`src/rtl/idli_sqi_ctrl_m.sv`:
```
`default_nettype none
// ============================================================================
// Module   : idli_sqi_ctrl_m
// Purpose  : SQI memory controller. It drives the chip select and SIO pins of
//            an external SQI SRAM. A burst sends a command byte, a 24-bit byte
//            address and, for reads only, a two-nibble turnaround. After that
//            it streams one 16-bit word per four-cycle GCK period until it is
//            told to stop.
// Revision : 1.0 - initial release
// ----------------------------------------------------------------------------
// Ports
//   i_sq_gck        in   1   clock, one nibble per cycle
//   i_sq_rst        in   1   synchronous reset, active-high
//   i_sq_ctr        in   2   free-running period slice counter, 0..3
//   i_sq_req        in   1   burst request (level, sampled in IDLE only)
//   i_sq_wr         in   1   1 = write burst, 0 = read burst
//   i_sq_addr       in  16   word address of the burst
//   i_sq_stop       in   1   end the burst after the current data period
//   i_sq_wdata      in  16   write word, sampled at ctr==3 before each period
//   o_sq_rdata      out 16   read word, meaningful only with o_sq_rdata_vld
//   o_sq_rdata_vld  out  1   read word complete (ctr==3 of a read period)
//   o_sq_busy       out  1   controller not idle
//   o_sq_cs_n       out  1   SQI chip select, active-low
//   o_sq_sio_oe     out  1   1 = controller drives SIO
//   o_sq_sio        out  4   SIO output nibble
//   i_sq_sio        in   4   SIO input nibble
// ============================================================================
module idli_sqi_ctrl_m #(
  parameter logic [7:0] CMD_READ  = 8'h03,
  parameter logic [7:0] CMD_WRITE = 8'h02
) (
  input  logic        i_sq_gck,
  input  logic        i_sq_rst,
  input  logic [1:0]  i_sq_ctr,
  input  logic        i_sq_req,
  input  logic        i_sq_wr,
  input  logic [15:0] i_sq_addr,
  input  logic        i_sq_stop,
  input  logic [15:0] i_sq_wdata,
  output logic [15:0] o_sq_rdata,
  output logic        o_sq_rdata_vld,
  output logic        o_sq_busy,
  output logic        o_sq_cs_n,
  output logic        o_sq_sio_oe,
  output logic [3:0]  o_sq_sio,
  input  logic [3:0]  i_sq_sio
);

  // --------------------------------------------------------------------------
  // State encoding
  // --------------------------------------------------------------------------
  localparam logic [2:0] ST_IDLE  = 3'd0;
  localparam logic [2:0] ST_CMD   = 3'd1;
  localparam logic [2:0] ST_ADDR  = 3'd2;
  localparam logic [2:0] ST_DUMMY = 3'd3;
  localparam logic [2:0] ST_DATA  = 3'd4;

  // Last nibble index of each overhead phase.
  localparam logic [3:0] CMD_LAST   = 4'd1;
  localparam logic [3:0] ADDR_LAST  = 4'd5;
  localparam logic [3:0] DUMMY_LAST = 4'd1;

  logic [2:0]  state;
  logic [2:0]  state_next;
  logic [3:0]  nib;
  logic [3:0]  nib_next;

  logic        wr_q;       // burst direction latched at acceptance
  logic [15:0] addr_q;     // word address latched at acceptance
  logic [15:0] wdata_q;    // word being serialised in the current period
  logic [11:0] rd_sh;      // read slices 0..2 of the current period

  logic        accept;
  logic        stop_now;
  logic        period_end;
  logic        wdata_load;
  logic [23:0] byte_addr;
  logic [7:0]  cmd_byte;

  assign period_end = (i_sq_ctr == 2'd3);

  // The overhead lengths differ between directions: 8 nibbles for a write and
  // 10 for a read. Accepting at different slices lets the first data nibble
  // land on ctr==0 in both cases.
  assign accept = (state == ST_IDLE) && i_sq_req &&
                  ((i_sq_wr && (i_sq_ctr == 2'd3)) ||
                   (!i_sq_wr && (i_sq_ctr == 2'd1)));

  assign stop_now  = (state == ST_DATA) && period_end && i_sq_stop;
  assign byte_addr = {7'b0, addr_q, 1'b0};
  assign cmd_byte  = wr_q ? CMD_WRITE : CMD_READ;

  // A write word is loaded on the slice just before each data period. That
  // slice is the last address nibble for the first period and ctr==3 of the
  // previous data period after that.
  assign wdata_load = wr_q && period_end &&
                      (((state == ST_ADDR) && (nib == ADDR_LAST)) ||
                       (state == ST_DATA));

  // --------------------------------------------------------------------------
  // State register
  // --------------------------------------------------------------------------
  always_ff @(posedge i_sq_gck) begin
    if (i_sq_rst) begin
      state <= ST_IDLE;
      nib   <= 4'd0;
    end else begin
      state <= state_next;
      nib   <= nib_next;
    end
  end

  // --------------------------------------------------------------------------
  // Next-state logic
  // --------------------------------------------------------------------------
  always_comb begin
    state_next = state;
    nib_next   = nib;
    case (state)
      ST_IDLE: begin
        nib_next = 4'd0;
        if (accept) begin
          state_next = ST_CMD;
        end
      end
      ST_CMD: begin
        if (nib == CMD_LAST) begin
          state_next = ST_ADDR;
          nib_next   = 4'd0;
        end else begin
          nib_next = nib + 4'd1;
        end
      end
      ST_ADDR: begin
        if (nib == ADDR_LAST) begin
          state_next = wr_q ? ST_DATA : ST_DUMMY;
          nib_next   = 4'd0;
        end else begin
          nib_next = nib + 4'd1;
        end
      end
      ST_DUMMY: begin
        if (nib == DUMMY_LAST) begin
          state_next = ST_DATA;
          nib_next   = 4'd0;
        end else begin
          nib_next = nib + 4'd1;
        end
      end
      ST_DATA: begin
        // The data phase is paced by i_sq_ctr, not by the nibble counter.
        nib_next = 4'd0;
        if (stop_now) begin
          state_next = ST_IDLE;
        end
      end
      default: begin
        state_next = ST_IDLE;
        nib_next   = 4'd0;
      end
    endcase
  end

  // --------------------------------------------------------------------------
  // Datapath registers: request capture, write word, read slices
  // --------------------------------------------------------------------------
  always_ff @(posedge i_sq_gck) begin
    if (i_sq_rst) begin
      wr_q    <= 1'b0;
      addr_q  <= 16'd0;
      wdata_q <= 16'd0;
      rd_sh   <= 12'd0;
    end else begin
      if (accept) begin
        wr_q   <= i_sq_wr;
        addr_q <= i_sq_addr;
      end
      if (wdata_load) begin
        wdata_q <= i_sq_wdata;
      end
      if ((state == ST_DATA) && !wr_q) begin
        case (i_sq_ctr)
          2'd0:    rd_sh[11:8] <= i_sq_sio;
          2'd1:    rd_sh[7:4]  <= i_sq_sio;
          2'd2:    rd_sh[3:0]  <= i_sq_sio;
          default: rd_sh       <= rd_sh;
        endcase
      end
    end
  end

  // --------------------------------------------------------------------------
  // Output logic
  // --------------------------------------------------------------------------
  always_comb begin
    o_sq_cs_n   = 1'b1;
    o_sq_sio_oe = 1'b0;
    o_sq_sio    = 4'd0;
    case (state)
      ST_CMD: begin
        o_sq_cs_n   = 1'b0;
        o_sq_sio_oe = 1'b1;
        o_sq_sio    = (nib == 4'd0) ? cmd_byte[7:4] : cmd_byte[3:0];
      end
      ST_ADDR: begin
        o_sq_cs_n   = 1'b0;
        o_sq_sio_oe = 1'b1;
        case (nib)
          4'd0:    o_sq_sio = byte_addr[23:20];
          4'd1:    o_sq_sio = byte_addr[19:16];
          4'd2:    o_sq_sio = byte_addr[15:12];
          4'd3:    o_sq_sio = byte_addr[11:8];
          4'd4:    o_sq_sio = byte_addr[7:4];
          4'd5:    o_sq_sio = byte_addr[3:0];
          default: o_sq_sio = 4'd0;
        endcase
      end
      ST_DUMMY: begin
        o_sq_cs_n = 1'b0;
      end
      ST_DATA: begin
        o_sq_cs_n   = 1'b0;
        o_sq_sio_oe = wr_q;
        if (wr_q) begin
          case (i_sq_ctr)
            2'd0:    o_sq_sio = wdata_q[15:12];
            2'd1:    o_sq_sio = wdata_q[11:8];
            2'd2:    o_sq_sio = wdata_q[7:4];
            default: o_sq_sio = wdata_q[3:0];
          endcase
        end
      end
      default: begin
        o_sq_cs_n   = 1'b1;
        o_sq_sio_oe = 1'b0;
        o_sq_sio    = 4'd0;
      end
    endcase
  end

  assign o_sq_busy      = (state != ST_IDLE);
  // The final slice is taken straight from the pins, so the word is complete
  // on ctr==3 without waiting one more cycle.
  assign o_sq_rdata     = {rd_sh, i_sq_sio};
  assign o_sq_rdata_vld = (state == ST_DATA) && !wr_q && period_end;

endmodule
`default_nettype wire

```
`config.mk`:
```
export PLATFORM = ihp-sg13g2
export DESIGN_NAME = idli_sqi_ctrl_m
export DESIGN_NICKNAME = d
export VERILOG_FILES = /design/src/rtl/idli_sqi_ctrl_m.sv
export SDC_FILE = /design/constraint.sdc
export NUM_CORES = 1
export LEC_CHECK = 0
export ABC_AREA = 1
export BUFFER_PORTS_ARGS = -buffer_cell sg13g2_buf_2
export CORE_AREA = 18 18 146 149
export CTS_CLUSTER_SIZE = 8
export DETAILED_ROUTE_END_ITERATION = 7
export DIE_AREA = 0 0 164 167
export PLACE_DENSITY = 0.53
export SLEW_MARGIN = 20
export SYNTH_ARGS = -nofsm -noshare
export SYNTH_HDL_FRONTEND = slang
export SYNTH_SLANG_ARGS = --single-unit
```
`constraint.sdc`:
```
create_clock -name i_sq_gck -period 1 [get_ports i_sq_gck]
set_input_delay 0.3 -clock i_sq_gck [delete_from_list [all_inputs] [get_ports i_sq_gck]]
set_output_delay 0.3 -clock i_sq_gck [all_outputs]
set_load 0.02 [all_outputs]
```
==> flow_summary.ini, run 1 <==
[layout]
drive_above_1_share_pct = 28.2
final_cell_area_um2 = 6920
antennaDiodeCount = 0
stdcell_count = 529
fin_util_pct = 42.2
area_delta_synth_final_pct = 43.9
nNetsFinal = 567

[route]
wl_metal2_um = 6390
ant_nets = 0
firstDrtPassIters = 4
num_vias = 2605
wl_metal4_um = 102
routed_via_density = 4.92
routed.top_layer = Metal4
drc = 0
routedWlPerCell_um = 20.6
drt-total-wl_um = 10900
metal3_length_um = 4430
drt_iter0_markers = 105

[yosys]
syn_area_per_cell_um2 = 14.6
ys_ff_latch = 52
synth_top_area_share_pct = 53.0
synth_cell_type_count = 26
ys_warn_count = 1
synth_area_leaders = dfrbpq_1, a21oi_1, o21ai_1
postSynthCellCount = 330
synth_most_common_cell = inv_1
synth_area_um2 = 4810
synth_commonest_cells = inv_1, a21oi_1, dfrbpq_1, o21ai_1, nand2_1
synth_ff_type = dfrbpq_1
synth_seq_area_share_pct = 53.0
yosys.area.top_type = dfrbpq_1

[cts]
clk_pin_slew_worst_paths_ns = 0.06
cts_buffers = 9
cts_tree = done
cts.sinks = 52
h-tree-depth = 3
root_buffer = buf_4
clock_path_buffers = 2
clk_latency_ns = 0.24

[critical_path]
worstPathArrival_ns = 1.10
cp-startpoint = nib[3]
startpoint_type = flip-flop
crit_path_end_kind = primary output
r2r_start = state[2]
path_class = flip-flop to primary output
worst_ep_required_time_ns = 0.70
path_max_fanout = 4

[power_and_ir_drop]
power_density_nw_per_um2 = 818
leakage_nw = 620
ir_worst_vdd_v = 0.00912

[timing]
maxSlewHeadroom_pct = 93.9
hold_violations = 0
finalWorstSetupSlack_ns = -0.397
grt_setup_unrepaired = true
fin_crit_ns = 1.40
drv_fanout = 0
fin_skew_ns = 0.00996
slew_violations = 0
max_freq_mhz = 716
setup_viol = 55
worst_pin_slew_ns = 0.153
fin_crit_sh_pct = 140

[flow_run]
max-cap-violations = 0

[die]
nWellTaps = 0
ios = 67
rows = 34
die_area_um2 = 27400
die_h_um = 167
core_um2 = 16400
initial_core_util_pct = 29.3
fp.dieW_um = 164

[global_routing]
grt_pass1_vias = 2768
grt-ovfl-total = 0
antenna_found_initial = 0
grtUsageTotal_pct = 5.62
grt_pass1_wl_um = 17400
grt_max_degree = 9

[placed_design]
dp_hpwl_um = 8780
place_inst = 502
io_buffer_count = 66
gp_congestion = 0.480
postPlaceCellArea_um2 = 6410

[min_path]
hold_class = primary input to flip-flop
hold_start = i_sq_rst

[status]
violations = negative setup slack
status = finished with violations
worst max-delay path, cell delays in order (launching register included):
cell	delay, ns
dfrbpq_2	0.21
inv_4	0.03
nand2_2	0.07
nor3_2	0.16
a22oi_1	0.11
a21oi_1	0.09
nand2b_1	0.09
buf_2	0.11
metrics by stage:
step / setup TNS (ns) / setup WS, ns / power (mW) / hold WS [ns]
after CTS: -8.40 / -0.425 / 5.64 / 0.180
after floorplan: -0.0285 / -0.0216 / 3.89 / 0.266
after global routing: -13.41 / -0.509 / 5.97 / 0.165
after global placement: -9.30 / -0.285 / 4.52 / 0.276
after detailed placement: -9.87 / -0.305 / 4.54 / 0.279
final: -8.28 / -0.397 / 5.66 / 0.189
area by class of cell:
cell class / instances / area, µm²
inverter: 66 / 399
clock buffer: 12 / 152
sequential: 52 / 2560
fill: 1073 / 9490
clock inverter: 4 / 21.8
timing repair buffer: 150 / 1560
tie: 52 / 377
multi-input combinational: 193 / 1850
path summary, 6_finish.rpt:
kind / slack, ns / to / cells past startpoint
setup reg to reg: -0.19 / wdata_q[1] / 9
hold / removal: 0.19 / wr_q / 2
hold reg to reg: 0.29 / wdata_q[6] / 2
setup / recovery: -0.40 / o_sq_sio[0] / 7
cell usage in the layout (no fill, tap or decap), types with 6 or more instances in the layout:
cell,n
a21oi_1,51
a22oi_1,14
buf_1,62
buf_2,70
buf_4,14
buf_8,14
dfrbpq_1,46
dfrbpq_2,6
inv_1,60
inv_2,6
nand2_1,17
nand2_2,14
nand3_1,10
nor2_2,9
o21ai_1,48
tiehi,52
state kept, by name, indices dropped and copies added, names as in the netlist:
| signal | flops |
|---|---|
| addr_q | 16 |
| nib | 4 |
| rd_sh | 12 |
| state | 3 |
| wdata_q | 16 |
| wr_q | 1 |
layer usage:
metal / track usage, % / up-vias
Metal2: 14.4 / 1118
Metal1: - / 1463
Metal3: 8.66 / 24
Metal4: 0 / 0
Metal5: 0 / -
kinds of logic (layout without fill, tap and decap cells):
family,Yosys count,after routing,share of synthesized area (%)
AOI/OAI and AO/OA,120,120,23.3
xor gates and xnor gates,1,1,0.302
buffers and inverters,84,232,10.7
DFF,52,52,53.0
other,1,52,0.151
and+or+nand+nor,72,72,12.6
timing repair:
item / CTS / global route
setup endpoints to repair: 57 / 60
setup buffers: 13 / 4
hold buffers: 0 / 0
resized for setup: 29 / 16
pin swaps: 26 / 16
power by group:
group	internal (mW)	switching (mW)	total, mW
Sequential	3.06	0.0918	3.15
Clock	0.378	0.485	0.864
Combinational	0.792	0.848	1.64
Total	4.23	1.42	5.66
Note: power is estimated with default switching activity, not from simulation.
==> run 2: changes to the inputs <==
CORE_AREA = 18 18 140 155   (was 18 18 146 149)
DIE_AREA = 0 0 158 173   (was 0 0 164 167)
PLACE_DENSITY = default   (was 0.53)
PLACE_DENSITY_LB_ADDON = 0.25   (was default)
==> run 2 against run 1 <==
  * The run still ends with negative setup slack unresolved
  * Sequential power about the same
  * Global-route usage increased by 0.12 points
  * Clock skew increased by 0.0026 ns
  * Worst setup slack worse by 0.0050 ns
  * Non-clock buffer count unchanged
  * Hold slack worse by 0.014 ns
  * Combinational power up 15%
  * Cell count is the same
  * Via count up 1.5%
  * Clock power is essentially flat
  * Fmax is 0.35% lower
  * First-iteration DRC count down 8.6%
  * Critical path type unchanged
  * Highest routed layer unchanged
==> flow_summary.ini, run 2 (synthesized netlist as in run 1, its figures left out) <==
[layout]
antennaDiodeCount = 0
multi_input_area_um2 = 1870
fillers = 1059
drive_above_1_share_pct = 30.4
layout_commonest_cell = buf_2
nNetsFinal = 567
mostFrequentLayoutCells = buf_2, inv_1, buf_1
seq_area_um2 = 2560
reg.largest.list = addr_q (16), wdata_q (16), rd_sh (12)
area_delta_synth_final_pct = 47.9
fin_util_pct = 43.0

[die]
die_h_um = 173
initial_core_util_pct = 29.1
die_area_um2 = 27300
ios = 67
rows = 36
core_um2 = 16500
fp.dieW_um = 158
nWellTaps = 0

[cts]
cts_buffers = 9
clock_path_buffers = 2
h-tree-depth = 3
clk_latency_ns = 0.25
clk_pin_slew_worst_paths_ns = 0.06
cts.sinks = 52
cts_tree = done
root_buffer = buf_4
hold_buffers = 0

[status]
violations = negative setup slack
status = finished with violations

[route]
routedWlPerCell_um = 21.3
ant_nets = 0
firstDrtPassIters = 4
num_vias = 2645
drt-total-wl_um = 11300
drc = 0
routed_via_density = 5.00
drt_iter0_markers = 96

[timing]
fin_skew_ns = 0.0125
finalWorstSetupSlack_ns = -0.402
fin_crit_sh_pct = 140
worst_pin_slew_ns = 0.150
max_freq_mhz = 713
hold_violations = 0
slew_violations = 0
setup_viol = 55
grt_setup_unrepaired = true
drv_fanout = 0
maxSlewHeadroom_pct = 94.0
fin_crit_ns = 1.40

[power_and_ir_drop]
ir_worst_vdd_v = 0.0132
leakage_nw = 623
power_density_nw_per_um2 = 830
power.total_mw = 5.90

[critical_path]
path_max_fanout = 4
worst_path_max_delay_cell = dfrbpq_1
path_cells = inv_2 -> nand2_2 -> nor3_2 -> a22oi_1 -> a21oi_1 -> nand2b_1 -> buf_2
path_class = flip-flop to primary output
timing.critical_path.buf_inv = 2
startpoint_type = flip-flop
worst_ep_required_time_ns = 0.70
slowest_delay_ns = 0.19
worstPathArrival_ns = 1.10
critical-path-top-delay-family = simple AND/OR/NAND/NOR gates
crit_path_end_kind = primary output

[global_routing]
grt-ovfl-total = 0
grt_max_degree = 9
grtUsageTotal_pct = 5.74
grt_pass1_wl_um = 17600
grt_pass1_vias = 2750
antenna_found_initial = 0

[flow_run]
max-cap-violations = 0

[placed_design]
dp_hpwl_um = 8930
io_buffer_count = 66
gp_congestion = 0.487

[min_path]
hold_class = primary input to flip-flop
-- run 2: cell types whose count changed in the layout (fill, tap and decap cells not counted), moves of 2 or more --
cell	before	now
buf_16	2	5
inv_2	6	8
buf_1	62	55
buf_8	14	18
-- run 2: per-stage QoR --
stage          cells  cell area (µm²)  TNS (ns)  setup WS, ns  hold slack, ns
6_report         529             7110     -9.14        -0.402           0.175
5_1_grt          529             7110    -14.95        -0.506           0.134
4_1_cts          522             6830     -7.25        -0.414           0.157
3_5_place_dp     499             6350     -9.71        -0.290           0.279
3_3_place_gp     499             6350     -8.92        -0.264           0.276
2_1_floorplan    381             5250   -0.0285       -0.0216           0.266
-- run 2: final timing paths --
check / start / endpoint / slack [ns] / cells after the start
setup / recovery: nib[2] / o_sq_sio[1] / -0.40 / 7
hold / removal: i_sq_rst / wr_q / 0.18 / 2
setup reg to reg: state[1] / wdata_q[9] / -0.22 / 9
hold reg to reg: addr_q[0] / addr_q[0] / 0.29 / 2
-- run 2: power by group --
| group | switching (mW) | total, mW | internal [mW] |
|---|---|---|---|
| clock network | 0.486 | 0.864 | 0.378 |
| registers | 0.0908 | 3.15 | 3.06 |
| logic | 0.903 | 1.88 | 0.981 |
-- run 2: cell type report --
class	count	area share, %
tie cells	52	5.31
repair buffers	150	24.3
inverters	66	5.59
flip-flops and latches	52	36.0
clock buffers	12	2.14
multi-input cells	193	26.3
clock inverters	4	0.306
-- run 2: timing repair --
| action | in CTS | in global routing |
|---|---|---|
| gates cloned | 0 | 0 |
| gates resized for setup | 40 | 27 |
| endpoints found under the setup margin | 58 | 59 |
| setup buffers | 8 | 10 |
| pin swaps | 12 | 17 |
-- run 2: metal layers --
metal   wire (µm)  share of wire, %  track usage, %  vias to the layer above
Metal1          -                 -               -                     1466
Metal2       6670                59            15.3                     1151
Metal3       4420                39            8.25                       28
Metal4        179               1.6               0                        0
Metal5          0                 0               0                        -
==> run 3: changes to the inputs <==
CORE_AREA = 18 18 119 132   (was 18 18 140 155)
DIE_AREA = 0 0 137 150   (was 0 0 158 173)
==> run 3 against run 2 <==
  * Global-route usage increased by 1.3 points
  * Worst setup slack improved by 0.018 ns
  * Die area decreased by 25%
  * Count of clock-buffer cells in the layout decreased by 3
  * Core utilization increased by 21 points
  * Sequential share of layout area increased by 0.12 points
  * Flip-flop and latch count unchanged
  * Non-clock buffer count increased by 8
  * Via count decreased by 1.6%
  * The flow still finishes with violations (negative setup slack)
  * Critical path type unchanged
  * Clock skew decreased by 0.0044 ns
==> flow_summary.ini, run 3 (synthesized netlist as in run 1, its figures left out) <==
[status]
status = finished with violations
violations = negative setup slack

[timing]
holdWs_ns = 0.188
grt_setup_unrepaired = true
hold_violations = 0
fin_crit_ns = 1.38
slew_violations = 0
fin_skew_ns = 0.00814
fin_setup_tns_ns = -9.14
setup_viol = 55
maxSlewHeadroom_pct = 93.9
finalWorstSetupSlack_ns = -0.384
drv_fanout = 0
worst_pin_slew_ns = 0.154
max_freq_mhz = 723
fin_crit_sh_pct = 138

[layout]
stdcell_count = 534
antennaDiodeCount = 0
reg.largest.list = addr_q (16), wdata_q (16), rd_sh (12)
nNetsFinal = 575
layout_commonest_cell = buf_2
mostFrequentLayoutCells = buf_2, buf_1, inv_1
drive_above_1_share_pct = 30.0
area_delta_synth_final_pct = 47.5

[cts]
root_buffer = buf_4
cts.sinks = 52
clk_pin_slew_worst_paths_ns = 0.06
h-tree-depth = 3
hold_buffers = 0
cts_tree = done
clk_latency_ns = 0.24
cts_buffers = 9
clock_path_buffers = 2

[critical_path]
worst_ep_required_time_ns = 0.70
path_max_fanout = 4
startpoint_type = flip-flop
r2r_slack_ns = -0.23
path_class = flip-flop to primary output
crit_path_end_kind = primary output
worstPathArrival_ns = 1.08

[power_and_ir_drop]
p_comb_share_pct = 31.9
p_int_mw = 4.35
pwr-share-clk_pct = 13.7
seqPwrFrac_pct = 54.4
switchingPower_mw = 1.45
p_sw_share_pct = 25.0
power_density_nw_per_um2 = 818
leakage_nw = 287
ir_worst_vdd_v = 0.00700

[global_routing]
antenna_found_initial = 0
grtUsageTotal_pct = 7.04
grt_pass1_vias = 2682
grt-ovfl-total = 0
grt_max_degree = 9
grt_pass1_wl_um = 16400

[die]
nWellTaps = 0
core_um2 = 11000
fp.dieW_um = 137
initial_core_util_pct = 43.7
ios = 67
rows = 29
die_area_um2 = 20600
die_h_um = 150

[route]
routed_via_density = 4.87
ant_nets = 0
drt_iter0_markers = 100
num_vias = 2602
drc = 0
routedWlPerCell_um = 19.9
drt-total-wl_um = 10600
firstDrtPassIters = 4

[placed_design]
pre_cts_slack_ns = -0.284
place_inst = 502
gp_congestion = 0.485
io_buffer_count = 66
dp_hpwl_um = 8320

[min_path]
hold_class = primary input to flip-flop

[flow_run]
max-cap-violations = 0
-- run 3: changes by cell type in the layout (fill, tap and decap cells not counted), moves of 2 or more --
| cell | change |
|---|---|
| inv_4 | +2 |
| buf_1 | +5 |
| buf_2 | -2 |
| nand2_2 | -2 |
| buf_4 | +2 |
| buf_8 | +3 |
| buf_16 | -3 |
| inv_2 | -2 |
| nand2_1 | +2 |
-- run 3: power groups by stage --
stage / combinational [mW] / clock, mW / sequential (mW)
after detailed placement: 1.33 / 0 / 3.18
after global placement: 1.30 / 0 / 3.17
after global routing: 2.01 / 0.901 / 3.16
final: 1.85 / 0.798 / 3.16
after floorplan: 0.707 / 0 / 3.19
after CTS: 1.62 / 0.836 / 3.15
-- run 3: area by class of cell --
cell class	count	area [µm²]
tie cells	52	377
inverters	66	405
clock inverters	4	21.8
repair buffers	158	1730
flip-flops and latches	52	2560
multi-input cells	193	1860
clock buffers	9	131
fillers	586	3900
-- run 3: routing by layer --
layer / share of wire, % / routed length (µm) / global-route usage, % / vias up
Metal1: - / - / - / 1479
Metal2: 62 / 6540 / 19.8 / 1080
Metal3: 37 / 3890 / 9.83 / 43
Metal4: 1.9 / 201 / 0 / 0
Metal5: 0 / 0 / 0 / -
-- run 3: worst max-delay path, stage by stage (launching register included) --
cell and delay [ns]:
dfrbpq_2 0.20, inv_4 0.03, nand2_2 0.09, buf_1 0.09, o21ai_1 0.12, inv_1 0.07, a21oi_2 0.08, nand2b_1 0.06
buf_2 0.10
-- run 3: metrics by stage --
step	instance area, µm²	util, %	power [mW]
after CTS	6810	61.9	5.61
after global routing	7090	64.5	6.08
final	7090	64.5	5.80
after detailed placement	6360	57.8	4.51
after floorplan	5250	-	3.89
after global placement	6360	57.8	4.48
-- run 3: path summary, 6_finish.rpt --
kind	to	cells after the start	from
min	wr_q	2	i_sq_rst
min reg2reg	rd_sh[11]	2	rd_sh[11]
max reg2reg	rd_sh[6]	10	state[1]
max	o_sq_sio[0]	8	nib[2]
-- run 3: timing repair --
item,in CTS,in global routing
pin swaps,13,20
setup buffers,9,16
hold endpoints to repair,0,0
setup endpoints to repair,56,56
gates resized for setup,40,31
